[src/rtl/s2p_deser.sv]
// s2p_deser: serial-to-parallel converter.
// Bits arriving on da while wra_n is low are collected into a WIDTH-bit word.
// When the word is complete it is presented on db, and wrb pulses for one cycle.
// All outputs are registered; there is no combinational path from inputs to outputs.
module s2p_deser #(
   parameter int WIDTH     = 8,
   parameter bit MSB_FIRST = 1'b1
) (
   input  logic             clka,
   input  logic             rstn,
   input  logic             wra_n,
   input  logic             da,
   output logic             wrb,
   output logic [WIDTH-1:0] db
);

   localparam int CW = $clog2(WIDTH);
   localparam logic [CW-1:0] LAST_CNT = CW'(WIDTH - 1);

   logic [WIDTH-1:0] shift_reg, shift_next;
   logic [WIDTH-1:0] shifted;
   logic [CW-1:0]    cnt_reg, cnt_next;
   logic [WIDTH-1:0] db_reg, db_next;
   logic             wrb_reg, wrb_next;

   // Shift register contents after sampling da. MSB-first shifts left with the
   // new bit entering bit 0. LSB-first shifts right with the new bit entering
   // the top bit.
   genvar gi;
   for (gi = 0; gi < WIDTH; gi++) begin : g_shift
      if (MSB_FIRST) begin : g_msb
         if (gi == 0) begin : g_in
            assign shifted[gi] = da;
         end else begin : g_mv
            assign shifted[gi] = shift_reg[gi-1];
         end
      end else begin : g_lsb
         if (gi == WIDTH - 1) begin : g_in
            assign shifted[gi] = da;
         end else begin : g_mv
            assign shifted[gi] = shift_reg[gi+1];
         end
      end
   end

   // Next-state logic. The sampling path, word completion, and abort all live here.
   always_comb begin
      shift_next = shift_reg;
      cnt_next   = cnt_reg;
      db_next    = db_reg;
      wrb_next   = 1'b0;
      if (!wra_n) begin
         shift_next = shifted;
         if (cnt_reg == LAST_CNT) begin
            // The bit sampled on this edge completes the word.
            db_next  = shifted;
            wrb_next = 1'b1;
            cnt_next = '0;
         end else begin
            cnt_next = cnt_reg + CW'(1);
         end
      end else begin
         // Abort or idle. Drop the partial word. da is not looked at, so
         // X or Z values on da cannot reach the state.
         shift_next = '0;
         cnt_next   = '0;
      end
   end

   // State registers. An asynchronous reset clears everything immediately.
   always_ff @(posedge clka or negedge rstn) begin
      if (!rstn) begin
         shift_reg <= '0;
         cnt_reg   <= '0;
         db_reg    <= '0;
         wrb_reg   <= 1'b0;
      end else begin
         shift_reg <= shift_next;
         cnt_reg   <= cnt_next;
         db_reg    <= db_next;
         wrb_reg   <= wrb_next;
      end
   end

   assign wrb = wrb_reg;
   assign db  = db_reg;

endmodule

[config.mk]
export PLATFORM = asap7
export DESIGN_NAME = s2p_deser
export DESIGN_NICKNAME = d
export VERILOG_FILES = /design/src/rtl/s2p_deser.sv
export SDC_FILE = /design/constraint.sdc
export NUM_CORES = 1
export LEC_CHECK = 0
export ABC_AREA = 1
export BUFFER_PORTS_ARGS = -buffer_cell BUFx4_ASAP7_75t_R
export CAP_MARGIN = 20
export CORE_MARGIN = 1.2
export CORE_UTILIZATION = 54
export CORNER = TC
export CTS_CLUSTER_DIAMETER = 20
export DETAILED_ROUTE_END_ITERATION = 8
export PLACE_DENSITY = 0.82
export SETUP_SLACK_MARGIN = 40.0
export SLEW_MARGIN = 20
export SYNTH_ARGS = -nofsm -noshare
export SYNTH_HDL_FRONTEND = slang
export SYNTH_SLANG_ARGS = --single-unit
[constraint.sdc]
# times in ps, capacitances in fF
create_clock -name clka -period 410 [get_ports clka]
set_clock_uncertainty 20 [all_clocks]
set_input_delay 82 -clock clka [delete_from_list [all_inputs] [get_ports clka]]
set_output_delay 82 -clock clka [all_outputs]
set_load 5 [all_outputs]
Word level (Yosys, flattened, before mapping)

Index checks and enable logic that the tools add are counted.

$add $sub $neg: 1
Eq/ne operators: 1
Mux-type cells: 5
Bitwise logic cells: 1
Reduce and logical (&&, ||, !) cells: 1

Operator list:

| kind                  | number |
|---|---|
| $mux W7               | 1 |
| $mux W3               | 2 |
| $add A3 B1 Y3 const B | 1 |
| $eq A3 B3 Y1 const B  | 1 |
| $mux W1               | 2 |
| $reduce_and A2 Y1     | 1 |
| $not A1 Y1            | 1 |

Register bits: 19
Output and inout port bits: 9
Word-level logic and storage cells: 13

Logic depth before layout (Yosys ltp)

Gate-level depths: netlist (run 1).

Word-level depth: 3
Gate-level depth with buffers: 4

Worst setup path after synthesis (run 1)

OpenSTA, ideal clock, no wires.

Kind: reg2reg
Start: register cnt_reg[0]
End: register db_reg[0] (netlist: db[0])
Setup time: 23.0 ps
Arrival time: 167.3 ps
Required time: 367.0 ps
Path slack: 199.7 ps
Stages on the path, launching flop included: 5
Buffers on the path: 0
Cells stage by stage: DFFASRHQNx1 -> NOR2x2 -> NAND2x2 -> OAI21x1 -> NAND2x2

Cells in the longest elaborated chain, start to end: 2

RTL lines:

| item                        | RTL line | source |
|---|---|---|
| start, declared             | 22       | `logic [CW-1:0] cnt_reg, cnt_next;` |
| start signal, assigned      | 79       | `cnt_reg <= cnt_next;` |
| $eq A3 B3 Y1                | 54       | `if (cnt_reg == LAST_CNT) begin` |
| $reduce_and A2 Y1 (no line) | n/a      |  |
| end signal, assigned        | 80       | `db_reg <= db_next;` |
| end, declared               | 23       | `logic [WIDTH-1:0] db_reg, db_next;` |

No other way between the ends.
A chain may end at the register's enable or synchronous reset.

Final worst setup path (run 1)

Start: register db_reg[6] (netlist: db[6])
End: output db[6]

RTL lines:

| item          | RTL line | source |
|---|---|---|
| end, declared | 14       | `output logic [WIDTH-1:0] db` |

No word-level cell between the ends.

==> impl_metrics.env, run 1 <==
export IMPL_drive_above_1_share_pct=27.2
export IMPL_irDropWorstVdd_mv=1.96
export IMPL_fill_cells=108
export IMPL_yosys_warnings=1
export IMPL_gp_congestion=0.455
export IMPL_crit_path_top_delay_cell="DFFASRHQNx1"
export IMPL_dp_cells=144
export IMPL_fmax_mhz=3850
export IMPL_worst_endpoint_required_ps=308
export IMPL_grt_max_degree=20
export IMPL_synth_main_ff_cell="DFFASRHQNx1"
export IMPL_p_leak_nw=10.7
export IMPL_antenna_left=0
export IMPL_synth_commonest_cells="DFFASRHQNx1, INVx1, NAND2x2, NOR2x1"
export IMPL_die_h_um=7.40
export IMPL_grt_usage_pct=4.89
export IMPL_syn_area_um2=13.5
export IMPL_syn_avg_cell_area_um2=0.165
export IMPL_worstPathMaxFanout=2
export IMPL_power_density_nw_per_um2=4400
export IMPL_overflow=0
export IMPL_setup_ws_ps=151
export IMPL_core_um2=22.6
export IMPL_fp_dieW_um=7.40
export IMPL_setup_viol=0
export IMPL_worst_r2r_endpoint="db[6]"
export IMPL_cts_buffers=3
export IMPL_maxSlewHeadroom_pct=79.3
export IMPL_hpwl_um=140
export IMPL_dr_pass1_iters=2
export IMPL_numPortBuffers=12
export IMPL_die_area_um2=54.8
export IMPL_final_hold_viol_count=0
export IMPL_async_flop_share_pct=100
export IMPL_critPathCaptureType="output pin"
export IMPL_path_buf_inv=2
export IMPL_worstMarginPinSlew_ps=66.2
export IMPL_placementRows=17
export IMPL_cts_resized=0
export IMPL_ys_types=16
export IMPL_crit_type="flip-flop to output pin"
export IMPL_clock_latency_ps=46
export IMPL_seq_area_um2=7.20
export IMPL_finalMaxSlewViolations=0
export IMPL_seq_area_frac_synth_pct=53.3
export IMPL_area_growth_pct=22.7
export IMPL_wl_per_cell_um=1.22
export IMPL_post_place_ws_ps=169
export IMPL_yosys_top_cells_area="DFFASRHQNx1, NAND2x2, NAND3x1, OAI21x1, INVx1"
export IMPL_final_period_utilization_pct=63.3
export IMPL_ios=13
export IMPL_fin_crit_ps=259
export IMPL_cts_sinks=19
export IMPL_grt_pass1_wl_um=323
export IMPL_dr_first_iter_drc_count=20
export IMPL_vias_per_cell=5.06
export IMPL_endpoint="db[6]"
export IMPL_diodes=0
export IMPL_drt_wl_total_um=180
export IMPL_synth_top_area_share_pct=53.3
export IMPL_fin_area_um2=16.6
export IMPL_cp_arrival_ps=157
export IMPL_root_buffer="BUFx2"
export IMPL_placed_area_um2=16.3
export IMPL_crit_family="flip-flops"
export IMPL_status="complete, no violations"
export IMPL_initial_core_util_pct=59.9
export IMPL_path_cells="INVx1 > BUFx4"
export IMPL_largest_reg_flops=8
export IMPL_fin_nets=119
export IMPL_drcViolationCount=0
export IMPL_clock_tree_buffer_depth=2
export IMPL_num_vias=749
export IMPL_cts_tree="built"
export IMPL_r2r_start="cnt_reg[0]"
export IMPL_first_global_vias=762
export IMPL_cts_setup_buffers=0
export IMPL_hold_class="input pin to async pin"
export IMPL_netlist_instances=82
export IMPL_rsz0062_at_grt="false"
export IMPL_crit_cells=2
export IMPL_synth_largest_area_cell="DFFASRHQNx1"
export IMPL_multiInputGateArea_um2=5.13
export IMPL_cp_start_kind="flip-flop"
export IMPL_tns_ps=0
export IMPL_worst_r2r_cell_count=4
export IMPL_utilization_pct=73.5
export IMPL_cts_max_level=1
export IMPL_yosys_register_bits=19
export IMPL_layout_cells_non_filler=148
export IMPL_slowest_delay_ps=61
export IMPL_hold_buffers=0
export IMPL_rrSetupSlack_ps=189
export IMPL_crit_start="db[6]"
export IMPL_cts_clk_slew_worst_paths_ps=31
export IMPL_cap_violations=0
-- worst register-to-register path, delay by kind of cell, from the launching register on --
family / cells / stage delay (ps)
flip-flops: 1 / 85
AO/OA/AOI/OAI: 1 / 23
AND/OR/NAND/NOR: 3 / 78
-- cell families after synthesis --
| group | count (synthesis) | synth area share, % |
|---|---|---|
| buffers and inverters | 22 | 8.41 |
| DFF | 19 | 53.3 |
| other | 1 | 0.324 |
| and+or+nand+nor | 30 | 29.7 |
| AOI/OAI and AO/OA | 10 | 8.31 |
-- per-stage QoR --
| step | hold WS, ps | total power, mW |
|---|---|---|
| after global routing | 13.5 | 0.0759 |
| after detailed placement | 35.2 | 0.0481 |
| after floorplan | 33.7 | 0.0452 |
| after global placement | 35.2 | 0.0479 |
| after CTS | 16.4 | 0.0733 |
| final | 16.4 | 0.0729 |
-- placed cells by master (no fill, tap or decap) --
cell	count
NAND2x2	9
BUFx2	4
NOR2x2	1
DFFASRHQNx1	19
OA21x2	1
TIEHIx1	19
INVx3	1
INVx1	19
BUFx4	12
NAND3x1	8
AND3x2	1
OAI21x1	8
AND2x2	1
NOR2x1	9
AO21x1	1
NOR3x2	1
-- final cells by class --
| class | count | area share (%) |
|---|---|---|
| Sequential cell | 19 | 43.4 |
| Multi-Input combinational cell | 40 | 31.0 |
| Timing Repair Buffer | 12 | 7.39 |
| Tap cell | 34 | 5.98 |
| Inverter | 20 | 5.45 |
| Tie cell | 19 | 5.01 |
| Clock buffer | 4 | 1.76 |
-- where the power goes --
part	switching, mW	leakage (nW)	internal, mW
clock network	0.0160	0.273	0.00997
registers	0.00162	2.77	0.0338
logic	0.00805	7.68	0.00342
-- worst min path at each step --
| stage | from | endpoint |
|---|---|---|
| after detailed placement | shift_reg[5] | shift_reg[6] |
| after global routing | rstn | wrb |
| final | rstn | db[6] |
| after global placement | shift_reg[5] | shift_reg[6] |
| after floorplan | shift_reg[0] | shift_reg[1] |
| after CTS | rstn | wrb |
-- metal layers --
metal | vias up | routed length, um | GRT usage (%)
M7 | - | 0 | 0
M6 | 0 | 0 | 0
M5 | 0 | 7 | 2.54
M4 | 12 | 10 | 1.36
M3 | 34 | 96 | 10.2
M2 | 417 | 66 | 9.86
M1 | 286 | - | -
Power figures use the tool's default switching activity.
==> run 2: changes to the inputs <==
==> constraint.sdc (replaced) <==
# times in ps, capacitances in fF
create_clock -name clka -period 260 [get_ports clka]
set_clock_uncertainty 20 [all_clocks]
set_input_delay 52 -clock clka [delete_from_list [all_inputs] [get_ports clka]]
set_output_delay 52 -clock clka [all_outputs]
set_load 5 [all_outputs]
==> run 2 against run 1 <==
Against the previous run: die area is the same; core utilization increased by 8.7 points; sequential power increased by 56%; flip-flop and latch count stayed put.
==> impl_metrics.env, run 2 (synthesis results as in run 1) <==
export IMPL_diodes=0
export IMPL_drt_wl_total_um=208
export IMPL_cts_sinks=19
export IMPL_maxSlewHeadroom_pct=81.2
export IMPL_numPortBuffers=12
export IMPL_final_period_utilization_pct=85.8
export IMPL_hold_class="input pin to flip-flop"
export IMPL_fin_nets=135
export IMPL_vias_per_cell=4.99
export IMPL_gp_congestion=0.454
export IMPL_cts_max_level=1
export IMPL_worstPathMaxFanout=2
export IMPL_fp_dieW_um=7.40
export IMPL_power_density_nw_per_um2=6500
export IMPL_rsz0062_at_grt="true"
export IMPL_wl_per_cell_um=1.27
export IMPL_tns_ps=0
export IMPL_antenna_left=0
export IMPL_worst_endpoint_required_ps=188
export IMPL_core_um2=22.6
export IMPL_cts_buffers=3
export IMPL_slowest_delay_ps=63
export IMPL_dp_cells=145
export IMPL_die_area_um2=54.8
export IMPL_final_cell_mix="DFFASRHQNx1, TIEHIx1, INVx1"
export IMPL_grt_pass1_wl_um=363
export IMPL_crit_type="flip-flop to output pin"
export IMPL_cp_start_kind="flip-flop"
export IMPL_setup_viol=0
export IMPL_dr_pass1_iters=3
export IMPL_fmax_mhz=4480
export IMPL_dr_first_iter_drc_count=33
export IMPL_cap_violations=0
export IMPL_overflow=0
export IMPL_initial_core_util_pct=59.9
export IMPL_cp_arrival_ps=151
export IMPL_clock_latency_ps=46
export IMPL_crit_path_top_delay_cell="DFFASRHQNx1"
export IMPL_grt_max_degree=20
export IMPL_num_vias=818
export IMPL_drive_above_1_share_pct=40.8
export IMPL_root_buffer="BUFx2"
export IMPL_placementRows=17
export IMPL_area_growth_pct=37.2
export IMPL_drcViolationCount=0
export IMPL_status="complete, no violations"
export IMPL_path_cells="INVx1 > BUFx6f"
export IMPL_grt_usage_pct=5.53
export IMPL_layout_cells_non_filler=164
export IMPL_hpwl_um=147
export IMPL_cts_tree="built"
export IMPL_largest_reg_flops=8
export IMPL_worstMarginPinSlew_ps=60.0
export IMPL_fin_crit_ps=223
export IMPL_cts_clk_slew_worst_paths_ps=32
export IMPL_final_hold_viol_count=0
export IMPL_p_leak_nw=15.4
export IMPL_ios=13
export IMPL_die_h_um=7.40
export IMPL_first_global_vias=832
export IMPL_critPathCaptureType="output pin"
export IMPL_irDropWorstVdd_mv=3.65
export IMPL_clock_tree_buffer_depth=2
export IMPL_finalMaxSlewViolations=0
run 2: cell types whose count changed in the layout (fill, tap and decap cells not counted):
cell	delta
BUFx3	+12
BUFx6f	+11
BUFx4	-9
INVx1	-6
INVx2	+6
BUFx2	+2
run 2: power breakdown:
group	switching (mW)	internal [mW]	total [mW]
clock network	0.0256	0.0157	0.0413
logic	0.0147	0.00927	0.0239
registers	0.00189	0.0533	0.0552
run 2: critical path: cells and delay by family, from the launching register on:
| kind | cells | cell delay [ps] |
|---|---|---|
| buffers and inverters | 2 | 42 |
| flip-flops | 1 | 63 |
run 2: per-layer routing:
metal	GRT usage, %	vias to the layer above	share of wire (%)	routed length (um)
M7	0	-	0	0
M6	0	0	0	0
M5	2.54	0	3.8	8
M4	1.99	11	6.7	14
M3	12.2	34	55	114
M2	10.3	455	34	70
M1	-	318	-	-
run 2: metrics by stage:
step           power, mW  instance area (um^2)  worst slack (ps)  util, %  hold slack, ps
6_report           0.120                  18.5              36.8     82.2            7.11
5_1_grt            0.125                  18.5              29.4     82.2            5.66
4_1_cts            0.119                  17.8              36.8     78.7           0.988
3_5_place_dp      0.0762                  16.4              41.4     72.6            36.0
3_3_place_gp      0.0759                  16.4              45.6     72.6            35.2
2_1_floorplan     0.0713                  14.3              49.7        -            10.8
run 2: worst paths after layout:
check,start,to,slack (ps),cells after the start
hold / removal,wra_n,cnt_reg[0],7,2
setup reg to reg,cnt_reg[0],db[7],47,4
hold reg to reg,shift_reg[2],shift_reg[3],32,1
setup / recovery,db[2],db[2],37,2
min in group asynchronous,rstn,db[3],17,3
max in group asynchronous,rstn,db[0],184,3
run 2: cell type report:
cell class | instances | area [um^2]
Sequential cell | 19 | 7.20
Inverter | 20 | 0.991
Tap cell | 34 | 0.991
Tie cell | 19 | 0.831
Fill cell | 85 | 4.01
Clock buffer | 4 | 0.292
Multi-Input combinational cell | 40 | 5.13
Timing Repair Buffer | 28 | 3.11
run 2: timing repair:
action,4_1_cts,5_1_grt
setup buffers,8,5
hold buffers,1,1
endpoints found under the hold margin,19,4
gates resized for setup,14,10
pin swaps,0,4
setup endpoints to repair,12,17
==> run 3: changes to the inputs <==
--- a/config.mk
+++ b/config.mk
@@ -6,7 +6,7 @@
 export NUM_CORES = 1
 export LEC_CHECK = 0
 export ABC_AREA = 1
-export BUFFER_PORTS_ARGS = -buffer_cell BUFx4_ASAP7_75t_R
+export BUFFER_PORTS_ARGS = -buffer_cell BUFx3_ASAP7_75t_R
 export CAP_MARGIN = 20
 export CORE_MARGIN = 1.2
 export CORE_UTILIZATION = 54
==> run 3 against run 2 <==
Against the previous run: maximum frequency rose by 1.5%; final cell count rose by 0.61%; global-route usage fell by 0.62 points; flip-flop and latch count did not move; highest routed layer unchanged; register-to-register slack got worse by 3 ps; worst setup slack improved by 3.3 ps; sequential power rose by 0.9%.
==> impl_metrics.env, run 3 (synthesis results as in run 1) <==
export IMPL_dr_pass1_iters=2
export IMPL_clock_latency_ps=45
export IMPL_largest_reg_flops=8
export IMPL_cts_tree="built"
export IMPL_rsz0062_at_grt="true"
export IMPL_final_period_utilization_pct=84.6
export IMPL_die_h_um=7.40
export IMPL_grt_pass1_wl_um=339
export IMPL_numPortBuffers=12
export IMPL_grt_max_degree=20
export IMPL_cts_buffers=3
export IMPL_worst_endpoint_required_ps=188
export IMPL_gp_congestion=0.452
export IMPL_worstMarginPinSlew_ps=82.7
export IMPL_cp_arrival_ps=148
export IMPL_cp_start_kind="flip-flop"
export IMPL_die_area_um2=54.8
export IMPL_fin_crit_ps=220
export IMPL_vias_per_cell=4.98
export IMPL_initial_core_util_pct=59.9
export IMPL_hpwl_um=138
export IMPL_status="complete, no violations"
export IMPL_dp_cells=145
export IMPL_tns_ps=0
export IMPL_finalMaxSlewViolations=0
export IMPL_grt_usage_pct=4.92
export IMPL_clock_tree_buffer_depth=2
export IMPL_post_place_ws_ps=39.1
export IMPL_layout_cells_non_filler=165
export IMPL_drt_wl_total_um=195
export IMPL_hold_class="input pin to flip-flop"
export IMPL_num_vias=822
export IMPL_ios=13
export IMPL_whs_ps=1.77
export IMPL_dr_first_iter_drc_count=13
export IMPL_cap_violations=0
export IMPL_drive_above_1_share_pct=38.2
export IMPL_fp_dieW_um=7.40
export IMPL_final_hold_viol_count=0
export IMPL_utilization_pct=80.3
export IMPL_drcViolationCount=0
export IMPL_area_growth_pct=34.1
export IMPL_setup_ws_ps=40.1
export IMPL_first_global_vias=789
export IMPL_cts_sinks=19
export IMPL_worstPathMaxFanout=2
export IMPL_power_density_nw_per_um2=6620
export IMPL_fmax_mhz=4550
export IMPL_fin_nets=136
export IMPL_total_power_mw=0.120
export IMPL_maxSlewHeadroom_pct=74.1
export IMPL_p_leak_nw=13.8
export IMPL_diodes=0
export IMPL_antenna_left=0
export IMPL_placementRows=17
export IMPL_overflow=0
export IMPL_root_buffer="BUFx2"
export IMPL_cts_max_level=1
export IMPL_setup_viol=0
export IMPL_wl_per_cell_um=1.18
export IMPL_final_cell_mix="BUFx3, DFFASRHQNx1, TIEHIx1"
export IMPL_fin_area_um2=18.1
export IMPL_cts_clk_slew_worst_paths_ps=32
export IMPL_final_common_cell="BUFx3"
export IMPL_critPathCaptureType="output pin"
export IMPL_placed_area_um2=16.2
export IMPL_core_um2=22.6
export IMPL_irDropWorstVdd_mv=5.13
export IMPL_crit_type="flip-flop to output pin"
run 3: final cells by class:
type	count	area (um^2)
Sequential cell	19	7.20
Multi-Input combinational cell	41	5.28
Fill cell	99	4.43
Timing Repair Buffer	28	2.60
Tap cell	34	0.991
Inverter	20	0.933
Tie cell	19	0.831
Clock buffer	4	0.292
run 3: layer usage:
layer	track usage [%]	wire length (um)	vias to the layer above
M1	-	-	321
M2	10.3	66	445
M3	10.1	101	48
M4	2.23	22	8
M5	1.39	5	0
M6	0	0	0
M7	0	0	-
run 3: power breakdown:
part,leakage (nW),internal (mW),total [mW],switching (mW)
logic,10.7,0.00814,0.0224,0.0142
registers,2.77,0.0533,0.0557,0.00239
clock network,0.273,0.0157,0.0419,0.0262
total,13.8,0.0771,0.120,0.0428
run 3: worst paths after layout:
path,startpoint,endpoint,slack [ps],depth (start not counted)
hold / removal,da,shift_reg[0],2,2
setup / recovery,db[0],db[0],40,2
max in group asynchronous,rstn,db[0],175,3
setup reg to reg,cnt_reg[1],db[2],45,4
hold reg to reg,shift_reg[2],shift_reg[3],32,1
min in group asynchronous,rstn,wrb,21,3
run 3: timing repair:
| item | 4_1_cts | 5_1_grt |
|---|---|---|
| gates resized for setup | 4 | 3 |
| hold endpoints to repair | 19 | 0 |
| endpoints found under the setup margin | 14 | 16 |
| setup buffers | 9 | 4 |
| gates cloned | 0 | 1 |
| pin swaps | 0 | 1 |
| hold buffers | 2 | 0 |
run 3: worst max-delay path, cell delays in order (launching register included):
cell	delay (ps)
DFFASRHQNx1	62
INVx1	15
BUFx3	25
